--- config.mk ---
export PLATFORM = asap7
export DESIGN_NAME = eeg_sample_conditioner
export DESIGN_NICKNAME = d
export VERILOG_FILES = /design/src/rtl/eeg_sample_conditioner.sv
export SDC_FILE = /design/constraint.sdc
export NUM_CORES = 1
export LEC_CHECK = 0
export BUFFER_PORTS_ARGS = -buffer_cell BUFx2_ASAP7_75t_R
export CORE_ASPECT_RATIO = 0.7
export CORE_MARGIN = 1
export CORE_UTILIZATION = 55
export CORNER = TC
export CTS_CLUSTER_DIAMETER = 30
export DETAILED_ROUTE_END_ITERATION = 6
export GPL_ROUTABILITY_DRIVEN = 0
export PLACE_DENSITY = 0.74
export SYNTH_ARGS = -nofsm -noshare
export SYNTH_HDL_FRONTEND = slang
export SYNTH_SLANG_ARGS = --single-unit
export TNS_END_PERCENT = 30
--- constraint.sdc ---
# times in ps, capacitances in fF
create_clock -name clk -period 588 [get_ports clk]
set_clock_uncertainty 5 [all_clocks]
set_input_delay 147 -clock clk [delete_from_list [all_inputs] [get_ports clk]]
set_output_delay 147 -clock clk [all_outputs]
set_load 5 [all_outputs]
--- src/rtl/eeg_sample_conditioner.sv ---
// EEG front-end conditioner: 4-sample moving average scaled to 8 bits, with
// jump-based artifact detection and a fixed-length blanking period.
module eeg_sample_conditioner #(
  parameter logic [9:0] JUMP_THR  = 10'd200,
  parameter int         BLANK_LEN = 16
) (
  input  logic       clk,
  input  logic       reset,
  input  logic [9:0] raw_sample,
  input  logic       raw_valid,
  output logic [7:0] eeg_signal,
  output logic       eeg_valid,
  output logic       artifact
);

  localparam int BW = $clog2(BLANK_LEN + 1);

  typedef enum logic [1:0] {S_FILL, S_RUN, S_BLANK} state_t;

  state_t          r_state, w_state_next;
  logic [9:0]      r_window [0:3];
  logic [9:0]      w_shift_in [0:3];
  logic [1:0]      r_fill_cnt, w_fill_cnt_next;
  logic [BW-1:0]   r_blank_cnt, w_blank_cnt_next;
  logic [9:0]      r_last;
  logic [7:0]      r_eeg_signal, w_eeg_signal_next;
  logic            r_eeg_valid, w_eeg_valid_next;
  logic            r_artifact, w_artifact_next;
  logic            w_shift, w_clear, w_load_last;
  logic [11:0]     w_sum;
  logic [9:0]      w_diff;
  logic            w_jump;

  // Sum of the window as it will be after the incoming sample is shifted in.
  assign w_sum  = {2'b00, raw_sample} + {2'b00, r_window[0]}
                + {2'b00, r_window[1]} + {2'b00, r_window[2]};
  assign w_diff = (raw_sample >= r_last) ? (raw_sample - r_last) : (r_last - raw_sample);
  assign w_jump = (w_diff > JUMP_THR);

  always_ff @(posedge clk or posedge reset) begin
    if (reset) r_state <= S_FILL;
    else       r_state <= w_state_next;
  end

  always_comb begin
    w_state_next      = r_state;
    w_fill_cnt_next   = r_fill_cnt;
    w_blank_cnt_next  = r_blank_cnt;
    w_shift           = 1'b0;
    w_clear           = 1'b0;
    w_load_last       = 1'b0;
    w_eeg_valid_next  = 1'b0;
    w_eeg_signal_next = r_eeg_signal;
    w_artifact_next   = r_artifact;
    if (raw_valid) begin
      case (r_state)
        S_FILL: begin
          w_shift     = 1'b1;
          w_load_last = 1'b1;
          if (r_fill_cnt == 2'd3) begin
            w_fill_cnt_next   = 2'd0;
            w_eeg_valid_next  = 1'b1;
            w_eeg_signal_next = 8'(w_sum >> 4);
            w_state_next      = S_RUN;
          end else begin
            w_fill_cnt_next = r_fill_cnt + 2'd1;
          end
        end
        S_RUN: begin
          w_eeg_valid_next = 1'b1;
          if (w_jump) begin
            // The offending sample is discarded sample number one.
            if (BLANK_LEN <= 1) begin
              w_clear          = 1'b1;
              w_fill_cnt_next  = 2'd0;
              w_blank_cnt_next = '0;
              w_state_next     = S_FILL;
            end else begin
              w_artifact_next  = 1'b1;
              w_blank_cnt_next = BW'(1);
              w_state_next     = S_BLANK;
            end
          end else begin
            w_shift           = 1'b1;
            w_load_last       = 1'b1;
            w_eeg_signal_next = 8'(w_sum >> 4);
          end
        end
        S_BLANK: begin
          w_eeg_valid_next = 1'b1;
          if (r_blank_cnt == BW'(BLANK_LEN - 1)) begin
            w_clear          = 1'b1;
            w_fill_cnt_next  = 2'd0;
            w_blank_cnt_next = '0;
            w_artifact_next  = 1'b0;
            w_state_next     = S_FILL;
          end else begin
            w_blank_cnt_next = r_blank_cnt + BW'(1);
          end
        end
        default: w_state_next = S_FILL;
      endcase
    end
  end

  genvar gi;
  generate
    for (gi = 0; gi < 4; gi++) begin : g_window
      if (gi == 0) begin : g_head
        assign w_shift_in[gi] = raw_sample;
      end else begin : g_tail
        assign w_shift_in[gi] = r_window[gi-1];
      end

      always_ff @(posedge clk or posedge reset) begin
        if (reset)        r_window[gi] <= 10'd0;
        else if (w_clear) r_window[gi] <= 10'd0;
        else if (w_shift) r_window[gi] <= w_shift_in[gi];
      end
    end
  endgenerate

  always_ff @(posedge clk or posedge reset) begin
    if (reset) begin
      r_fill_cnt   <= 2'd0;
      r_blank_cnt  <= '0;
      r_last       <= 10'd0;
      r_eeg_signal <= 8'd0;
      r_eeg_valid  <= 1'b0;
      r_artifact   <= 1'b0;
    end else begin
      r_fill_cnt   <= w_fill_cnt_next;
      r_blank_cnt  <= w_blank_cnt_next;
      r_eeg_signal <= w_eeg_signal_next;
      r_eeg_valid  <= w_eeg_valid_next;
      r_artifact   <= w_artifact_next;
      if (w_load_last) r_last <= raw_sample;
    end
  end

  assign eeg_signal = r_eeg_signal;
  assign eeg_valid  = r_eeg_valid;
  assign artifact   = r_artifact;

endmodule

==> results of run 1 <==
==> layout by cell type, fill, tap and decap left out, types with 3 or more instances in the layout <==
cell type,count
AND2x2,15
AND3x1,13
AND4x1,33
AO21x1,18
AO221x1,4
AO22x1,3
AO31x2,4
AO32x1,3
AOI211x1,8
AOI21x1,48
AOI221x1,3
BUFx2,23
BUFx3,22
BUFx4,9
BUFx6f,4
DFFASRHQNx1,59
FAx1,19
INVx1,73
INVx3,3
MAJx2,11
NAND2x1,6
NOR2x1,18
OA211x2,21
OA21x2,13
OAI21x1,9
OAI22x1,5
OR2x2,39
OR3x1,11
OR4x1,5
OR5x1,3
TIEHIx1,59
XNOR2x1,5
XNOR2x2,20
XOR2x2,9
==> registers in the layout, indices dropped and copies added (netlist names) <==
signal / cells
r_window: 30
r_last: 10
eeg_signal: 8
r_blank_cnt: 5
r_fill_cnt: 2
r_state: 2
artifact: 1
eeg_valid: 1
==> cell type report <==
| class | count | area [um^2] |
|---|---|---|
| well taps | 70 | 2.04 |
| clock buffers | 13 | 1.57 |
| tie cells | 59 | 2.58 |
| inverters | 74 | 3.25 |
| fillers | 677 | 49.8 |
| multi-input cells | 356 | 42.6 |
| clock inverters | 3 | 0.219 |
| flip-flops and latches | 59 | 22.4 |
| repair buffers | 48 | 4.11 |
==> routing by layer <==
| metal | vias to the layer above | part of all wire [%] | GRT usage [%] |
|---|---|---|---|
| M1 | 1875 | - | - |
| M2 | 2767 | 41 | 23.8 |
| M3 | 292 | 47 | 16.7 |
| M4 | 28 | 10 | 2.17 |
| M5 | 0 | 1.2 | 1.58 |
| M6 | 0 | 0 | 0 |
| M7 | - | 0 | 0 |
==> kinds of logic after synthesis <==
logic type      synth area share (%)
simple gates                    19.2
compound gates                  25.2
buf+inv                         9.31
flops                           31.2
xor+xnor                        7.70
fa+ha+maj                       7.42
other cells                   0.0610
==> worst max-delay path: cells and delay by family <==
| kind | cells | cell delay [ps] |
|---|---|---|
| AO/OA/AOI/OAI | 5 | 168 |
| buffers and inverters | 3 | 93 |
| XOR/XNOR | 1 | 25 |
| AND/OR/NAND/NOR | 3 | 128 |
==> worst paths after layout <==
path | to | slack, ps | startpoint
min in group asynchronous | artifact | 102 | reset
max in group asynchronous | r_window[39] | 364 | reset
setup / recovery | r_window[19] | 65 | raw_sample[3]
hold / removal | eeg_signal[4] | 53 | eeg_signal[4]
hold reg to reg | eeg_signal[4] | 53 | eeg_signal[4]
setup reg to reg | r_window[19] | 77 | r_last[7]
==> metrics by stage <==
| step | hold WS [ps] | setup slack [ps] | util [%] | instances |
|---|---|---|---|---|
| 4_1_cts | 53.4 | 64.3 | 61.3 | 682 |
| 5_1_grt | 55.3 | 51.0 | 61.3 | 682 |
| 6_report | 52.8 | 65.2 | 61.3 | 682 |
| 2_1_floorplan | 51.0 | 38.5 | - | 585 |
| 3_3_place_gp | 53.1 | -0.976 | 59.9 | 666 |
| 3_5_place_dp | 53.4 | -1.26 | 59.9 | 666 |
==> flow_summary.toml, run 1 <==
[global_route]
grtUsageTotal_pct = 9.02
grt_max_degree = 35
grt.overflow.total = 0
grt_pass1_wl_um = 2160
grt_pass1_vias = 4514

[drt]
drt_first_pass_iters = 4
via_count = 4962
vias_per_cell = 7.28
ant_nets = 0
drc = 0
drt-initial-drc-count = 171
routedWlPerCell_um = 1.94
wl_m3_um = 620
wl_um = 1320
m2_length_um = 547
wl_m4_um = 136

[die]
coreArea_um2 = 129
die_x_um = 15.6
initial_core_util_pct = 55.8
ioPinCount = 23
dieArea_um2 = 181
dieHeight_um = 11.6
rows = 35

[yosys]
ys_warn_count = 1
synth_most_common_cell = "INVx1"
yosysTopAreaCellShare_pct = 31.2
syn_area_per_cell_um2 = 0.136
yosys_register_bits = 59
synth-seq-area-share_pct = 31.2
synthArstFlopShare_pct = 100
netlist_area_um2 = 71.7
synthTopCellsByArea = "DFFASRHQNx1 (31%), AOI21x1 (7.8%), FAx1 (5.4%)"
synth_common_cells = "INVx1 (74), DFFASRHQNx1 (59), AOI21x1 (48), OR2x2 (39), AND4x1 (33)"
synth.largest_area_cell = "DFFASRHQNx1"
synth-main-ff-cell = "DFFASRHQNx1"
ys_types = 40
netlist_instances = 527

[setup_path]
worstPathMaxFanout = 13
worstPathCellList = "BUFx2 > BUFx6f > XNOR2x1 > OR4x1 > AOI211x1 > NOR2x1 > OA211x2 > OR5x1 > OA211x2 > OAI21x1 > BUFx3 > AOI21x1"
crit_top_cell = "OA211x2"
crit_path_start_kind = "input pin"
reg2reg_depth = 10
crit_required_ps = 637
endpoint_kind = "flip-flop"
crit_type = "in2reg"
cpMaxStageDelayCell = "OA211x2"
cp.arrival_ps = 572
cpPeakStageDelay_ps = 50

[final_layout]
design_area_um2 = 78.8
nets = 639
syn_to_final_growth_pct = 9.84
antenna_cells = 0
final_layout_size_suffix_gt1_share_pct = 33.0

[sta]
hold_violations = 0
tns_ps = 0
setup_viol = 0
fmax_mhz = 1910
fin_crit_ps = 523
worst_pin_slew_ps = 217
final.period_utilization_pct = 88.9
rsz0062_at_grt = "no"
final-max-slew-violation-count = 0
max_slew_margin_pct = 32.0

[clocking]
cts_resized = 0
htree_levels = 3
clk_latency_ps = 62
cts_made_buffers = 9
cts_buffer_depth = 2
cts-root-buf = "BUFx4"
cts_tree = "done"
postCtsSetupBuffers = 0
hold_buffers = 0
cts.sinks = 59
clk_pin_slew_ps = 22

[placed_design]
place_area_um2 = 77.0
numPortBuffers = 22
dp_hpwl_um = 988

[run_status]
status = "completed"

[run]
max_cap_viol_count = 0

[min_path]
min_delay_path_depth = 1
hp-class = "reg2reg"
Power of run 1 is left out: the tool's default activity adds up to more than one toggle a clock period on the data nets, which glitch-free logic cannot reach.
==> inputs of run 2 (changes only) <==
- MAX_ROUTING_LAYER: default -> M5
==> run 2 against run 1 <==
Net effect:
- via count is 1.0% higher
- first-iteration DRC count is 42% lower
- setup slack worse by 7.3 ps
- flip-flop and latch count stayed put
- non-clock buffer count is 1 higher
- largest cell class unchanged
- critical path type unchanged
- cell count is 0.15% higher
- sequential share of layout area is 0.10 points lower
- register-to-register slack worse by 7 ps
==> flow_summary.toml, run 2 (synthesis results as in run 1) <==
[die]
rows = 35
ioPinCount = 23
coreArea_um2 = 129
initial_core_util_pct = 55.8
die_x_um = 15.6
dieArea_um2 = 181
dieHeight_um = 11.6

[sta]
max_slew_margin_pct = 31.0
hold_violations = 0
final.period_utilization_pct = 90.1
worst_pin_slew_ps = 221
holdWs_ps = 52.7
tns_ps = 0
setup_viol = 0
rsz0062_at_grt = "no"
fmax_mhz = 1890
fin_crit_ps = 530
final-max-slew-violation-count = 0

[clocking]
cts_made_buffers = 9
clk_latency_ps = 63
cts_tree = "done"
hold_buffers = 0
cts_resized = 0
cts.sinks = 59
htree_levels = 3
clk_pin_slew_ps = 21
cts-root-buf = "BUFx4"
postCtsSetupBuffers = 0
cts_buffer_depth = 2

[drt]
vias_per_cell = 7.34
routedWlPerCell_um = 1.95
ant_nets = 0
drt_first_pass_iters = 4
via_count = 5013
wl_um = 1330
drt-initial-drc-count = 99
drc = 0

[final_layout]
mostFrequentLayoutCells = "INVx1 (73), DFFASRHQNx1 (59), TIEHIx1 (59)"
largest_reg_flops = 30
final_common_cell = "INVx1"
syn_to_final_growth_pct = 10.2
nets = 640
fill_cells = 674
top_register = "r_window"
antenna_cells = 0
final_layout_size_suffix_gt1_share_pct = 33.1
design_area_um2 = 79.1

[setup_path]
crit_required_ps = 636
r2r_slack_ps = 70
crit_path_start_kind = "input pin"
worstPathMaxFanout = 27
endpoint_kind = "flip-flop"
cp.arrival_ps = 578
reg2reg_depth = 10
crit_type = "in2reg"

[placed_design]
dp_hpwl_um = 1020
place_area_um2 = 77.1
numPortBuffers = 22

[global_route]
grt_max_degree = 35
grt_pass1_wl_um = 2190
grt.overflow.total = 0
grt_pass1_vias = 4660
grtUsageTotal_pct = 12.0

[run]
max_cap_viol_count = 0

[min_path]
min_delay_path_depth = 1
hp-class = "reg2reg"

[run_status]
status = "completed"
[run 2: cell types whose count changed in the layout (fill, tap and decap cells not counted)]
cell and delta:
INVx3 -2, BUFx10 +2, INVx4 +1, BUFx6f -1
BUFx3 +1
[run 2: metal layers]
layer	up-vias	wire, um	global-route usage, %
M1	1872	-	-
M2	2842	539	23.3
M3	281	657	17.8
M4	18	112	2.04
M5	0	19	1.74
M6	0	0	-
M7	-	0	-
[run 2: final cells by class]
class / count / area, um^2 / area share, %
multi-input cells: 356 / 42.6 / 53.9
flip-flops and latches: 59 / 22.4 / 28.3
repair buffers: 49 / 4.26 / 5.38
inverters: 74 / 3.25 / 4.11
tie cells: 59 / 2.58 / 3.26
well taps: 70 / 2.04 / 2.58
clock buffers: 14 / 1.78 / 2.25
clock inverters: 2 / 0.160 / 0.203
[run 2: per-stage QoR]
stage          instances  worst slack [ps]  util (%)
2_1_floorplan        585              38.5         -
4_1_cts              683              58.3      61.5
3_3_place_gp         667            0.0549      60.0
6_report             683              58.0      61.5
3_5_place_dp         667             -7.52      60.0
5_1_grt              683              48.9      61.5
[run 2: path summary, 6_finish.rpt]
check                              start            end
setup / recovery           raw_sample[3]   r_window[31]
hold / removal             eeg_signal[2]  eeg_signal[2]
hold reg to reg            eeg_signal[2]  eeg_signal[2]
min in group asynchronous          reset       artifact
setup reg to reg               r_last[7]   r_window[31]
max in group asynchronous          reset   r_window[17]
[run 2: worst max-delay path, cell delays in order]
cell,delay [ps]
BUFx2,21
BUFx6f,24
XNOR2x1,26
OR4x1,46
AOI211x1,38
NOR2x1,37
OA211x2,39
OR5x1,46
OA211x2,50
OAI21x1,24
BUFx6f,41
AOI21x1,20
Power of run 2 is left out for the same reason.
==> inputs of run 3 (changes only) <==
- PLACE_DENSITY: 0.74 -> 0.71
==> run 3 against run 2 <==
Net effect:
- via count rose by 2.1%
- non-clock buffer count up 7
- critical path depth is 1 higher
- wire length is 2.2% higher
- die area is the same
- cell area grew 0.53%
- critical path type unchanged
- critical endpoint is now eeg_signal[5]
- highest routed layer unchanged
==> flow_summary.toml, run 3 (synthesis results as in run 1) <==
[final_layout]
syn_to_final_growth_pct = 10.8
final_common_cell = "INVx1"
antenna_cells = 0
nets = 647
largest_reg_flops = 30
finish.utilization_pct = 61.8
mostFrequentLayoutCells = "INVx1 (73), DFFASRHQNx1 (59), TIEHIx1 (59)"
top_register = "r_window"
final_layout_size_suffix_gt1_share_pct = 33.8
fill_cells = 697

[placed_design]
numPortBuffers = 22
place_ws_ps = -2.80
dp_hpwl_um = 1020

[sta]
max_slew_margin_pct = 29.7
setup_ws_ps = 60.6
hold_violations = 0
rsz0062_at_grt = "no"
setup_viol = 0
final-max-slew-violation-count = 0
worst_pin_slew_ps = 225
fin_crit_ps = 527
fmax_mhz = 1900
final.period_utilization_pct = 89.7

[drt]
m2_length_um = 562
drc = 0
drt_first_pass_iters = 4
drt-initial-drc-count = 164
ant_nets = 0
vias_per_cell = 7.43
wl_um = 1360
wl_m4_um = 123
via_count = 5119
routedWlPerCell_um = 1.97
wl_m3_um = 655

[die]
rows = 35
coreArea_um2 = 129
dieArea_um2 = 181
ioPinCount = 23
die_x_um = 15.6
initial_core_util_pct = 55.8
dieHeight_um = 11.6

[global_route]
grt_pass1_vias = 4610
grt_max_degree = 37
grt.overflow.total = 0
grtUsageTotal_pct = 12.3
grt_pass1_wl_um = 2260

[clocking]
cts-root-buf = "BUFx4"
clk_latency_ps = 62
cts.sinks = 59
cts_tree = "done"
cts_buffer_depth = 2
clk_pin_slew_ps = 21
htree_levels = 3
postCtsSetupBuffers = 0
cts_resized = 0
hold_buffers = 0
cts_made_buffers = 9

[setup_path]
worstPathMaxFanout = 6
crit_path_start_kind = "input pin"
reg2reg_depth = 11
r2r_slack_ps = 75
cp.arrival_ps = 577
crit_required_ps = 638
crit_end = "eeg_signal[5]"
r2r-start = "r_last[3]"
timing.rr.end = "r_window[19]"
endpoint_kind = "flip-flop"
crit_type = "in2reg"
critPathLaunch = "raw_sample[5]"

[min_path]
hp-class = "reg2reg"

[run]
max_cap_viol_count = 0

[run_status]
status = "completed"
-- run 3: per-stage QoR --
stage,instances,hold WS [ps],setup TNS [ps],area (um^2)
floorplan,585,51.0,0,74.3
global placement,674,52.9,0,77.8
detailed placement,674,53.8,-2.80,77.8
CTS,689,53.4,0,79.5
global route,689,55.1,0,79.5
finish,689,53.2,0,79.5
-- run 3: per-layer routing --
layer	GRT usage, %	vias to the layer above	share of wire (%)
M1	-	1886	-
M2	24.6	2914	41
M3	17.8	296	48
M4	2.39	23	9.1
M5	1.49	0	1.3
M6	-	0	0
M7	-	-	0
-- run 3: cell type report --
cell class | instances | area (um^2) | area share, %
Multi-Input combinational cell | 356 | 42.6 | 53.6
Sequential cell | 59 | 22.4 | 28.1
Timing Repair Buffer | 56 | 4.93 | 6.20
Inverter | 74 | 3.25 | 4.09
Tie cell | 59 | 2.58 | 3.25
Tap cell | 70 | 2.04 | 2.57
Clock buffer | 14 | 1.62 | 2.04
Clock inverter | 1 | 0.0729 | 0.0917
-- run 3: worst max-delay path, stage by stage --
cell and delay (ps):
BUFx2 25, FAx1 40, INVx1 17, FAx1 68
AND2x2 33, OR3x1 29, AO32x1 34, OA211x2 37
OR2x2 29, MAJx2 32, XNOR2x2 26, OA211x2 36
AO21x1 22
-- run 3: worst min path at each step --
| stage | start | end | slack [ps] | cells past startpoint |
|---|---|---|---|---|
| after global placement | eeg_signal[0] | eeg_signal[0] | 53 | 1 |
| after global routing | eeg_signal[0] | eeg_signal[0] | 55 | 1 |
| after floorplan | eeg_signal[0] | eeg_signal[0] | 51 | 1 |
| after CTS | eeg_signal[3] | eeg_signal[3] | 53 | 1 |
| final | eeg_signal[3] | eeg_signal[3] | 53 | 1 |
| after detailed placement | eeg_signal[3] | eeg_signal[3] | 54 | 1 |
Power of run 3 is left out for the same reason.
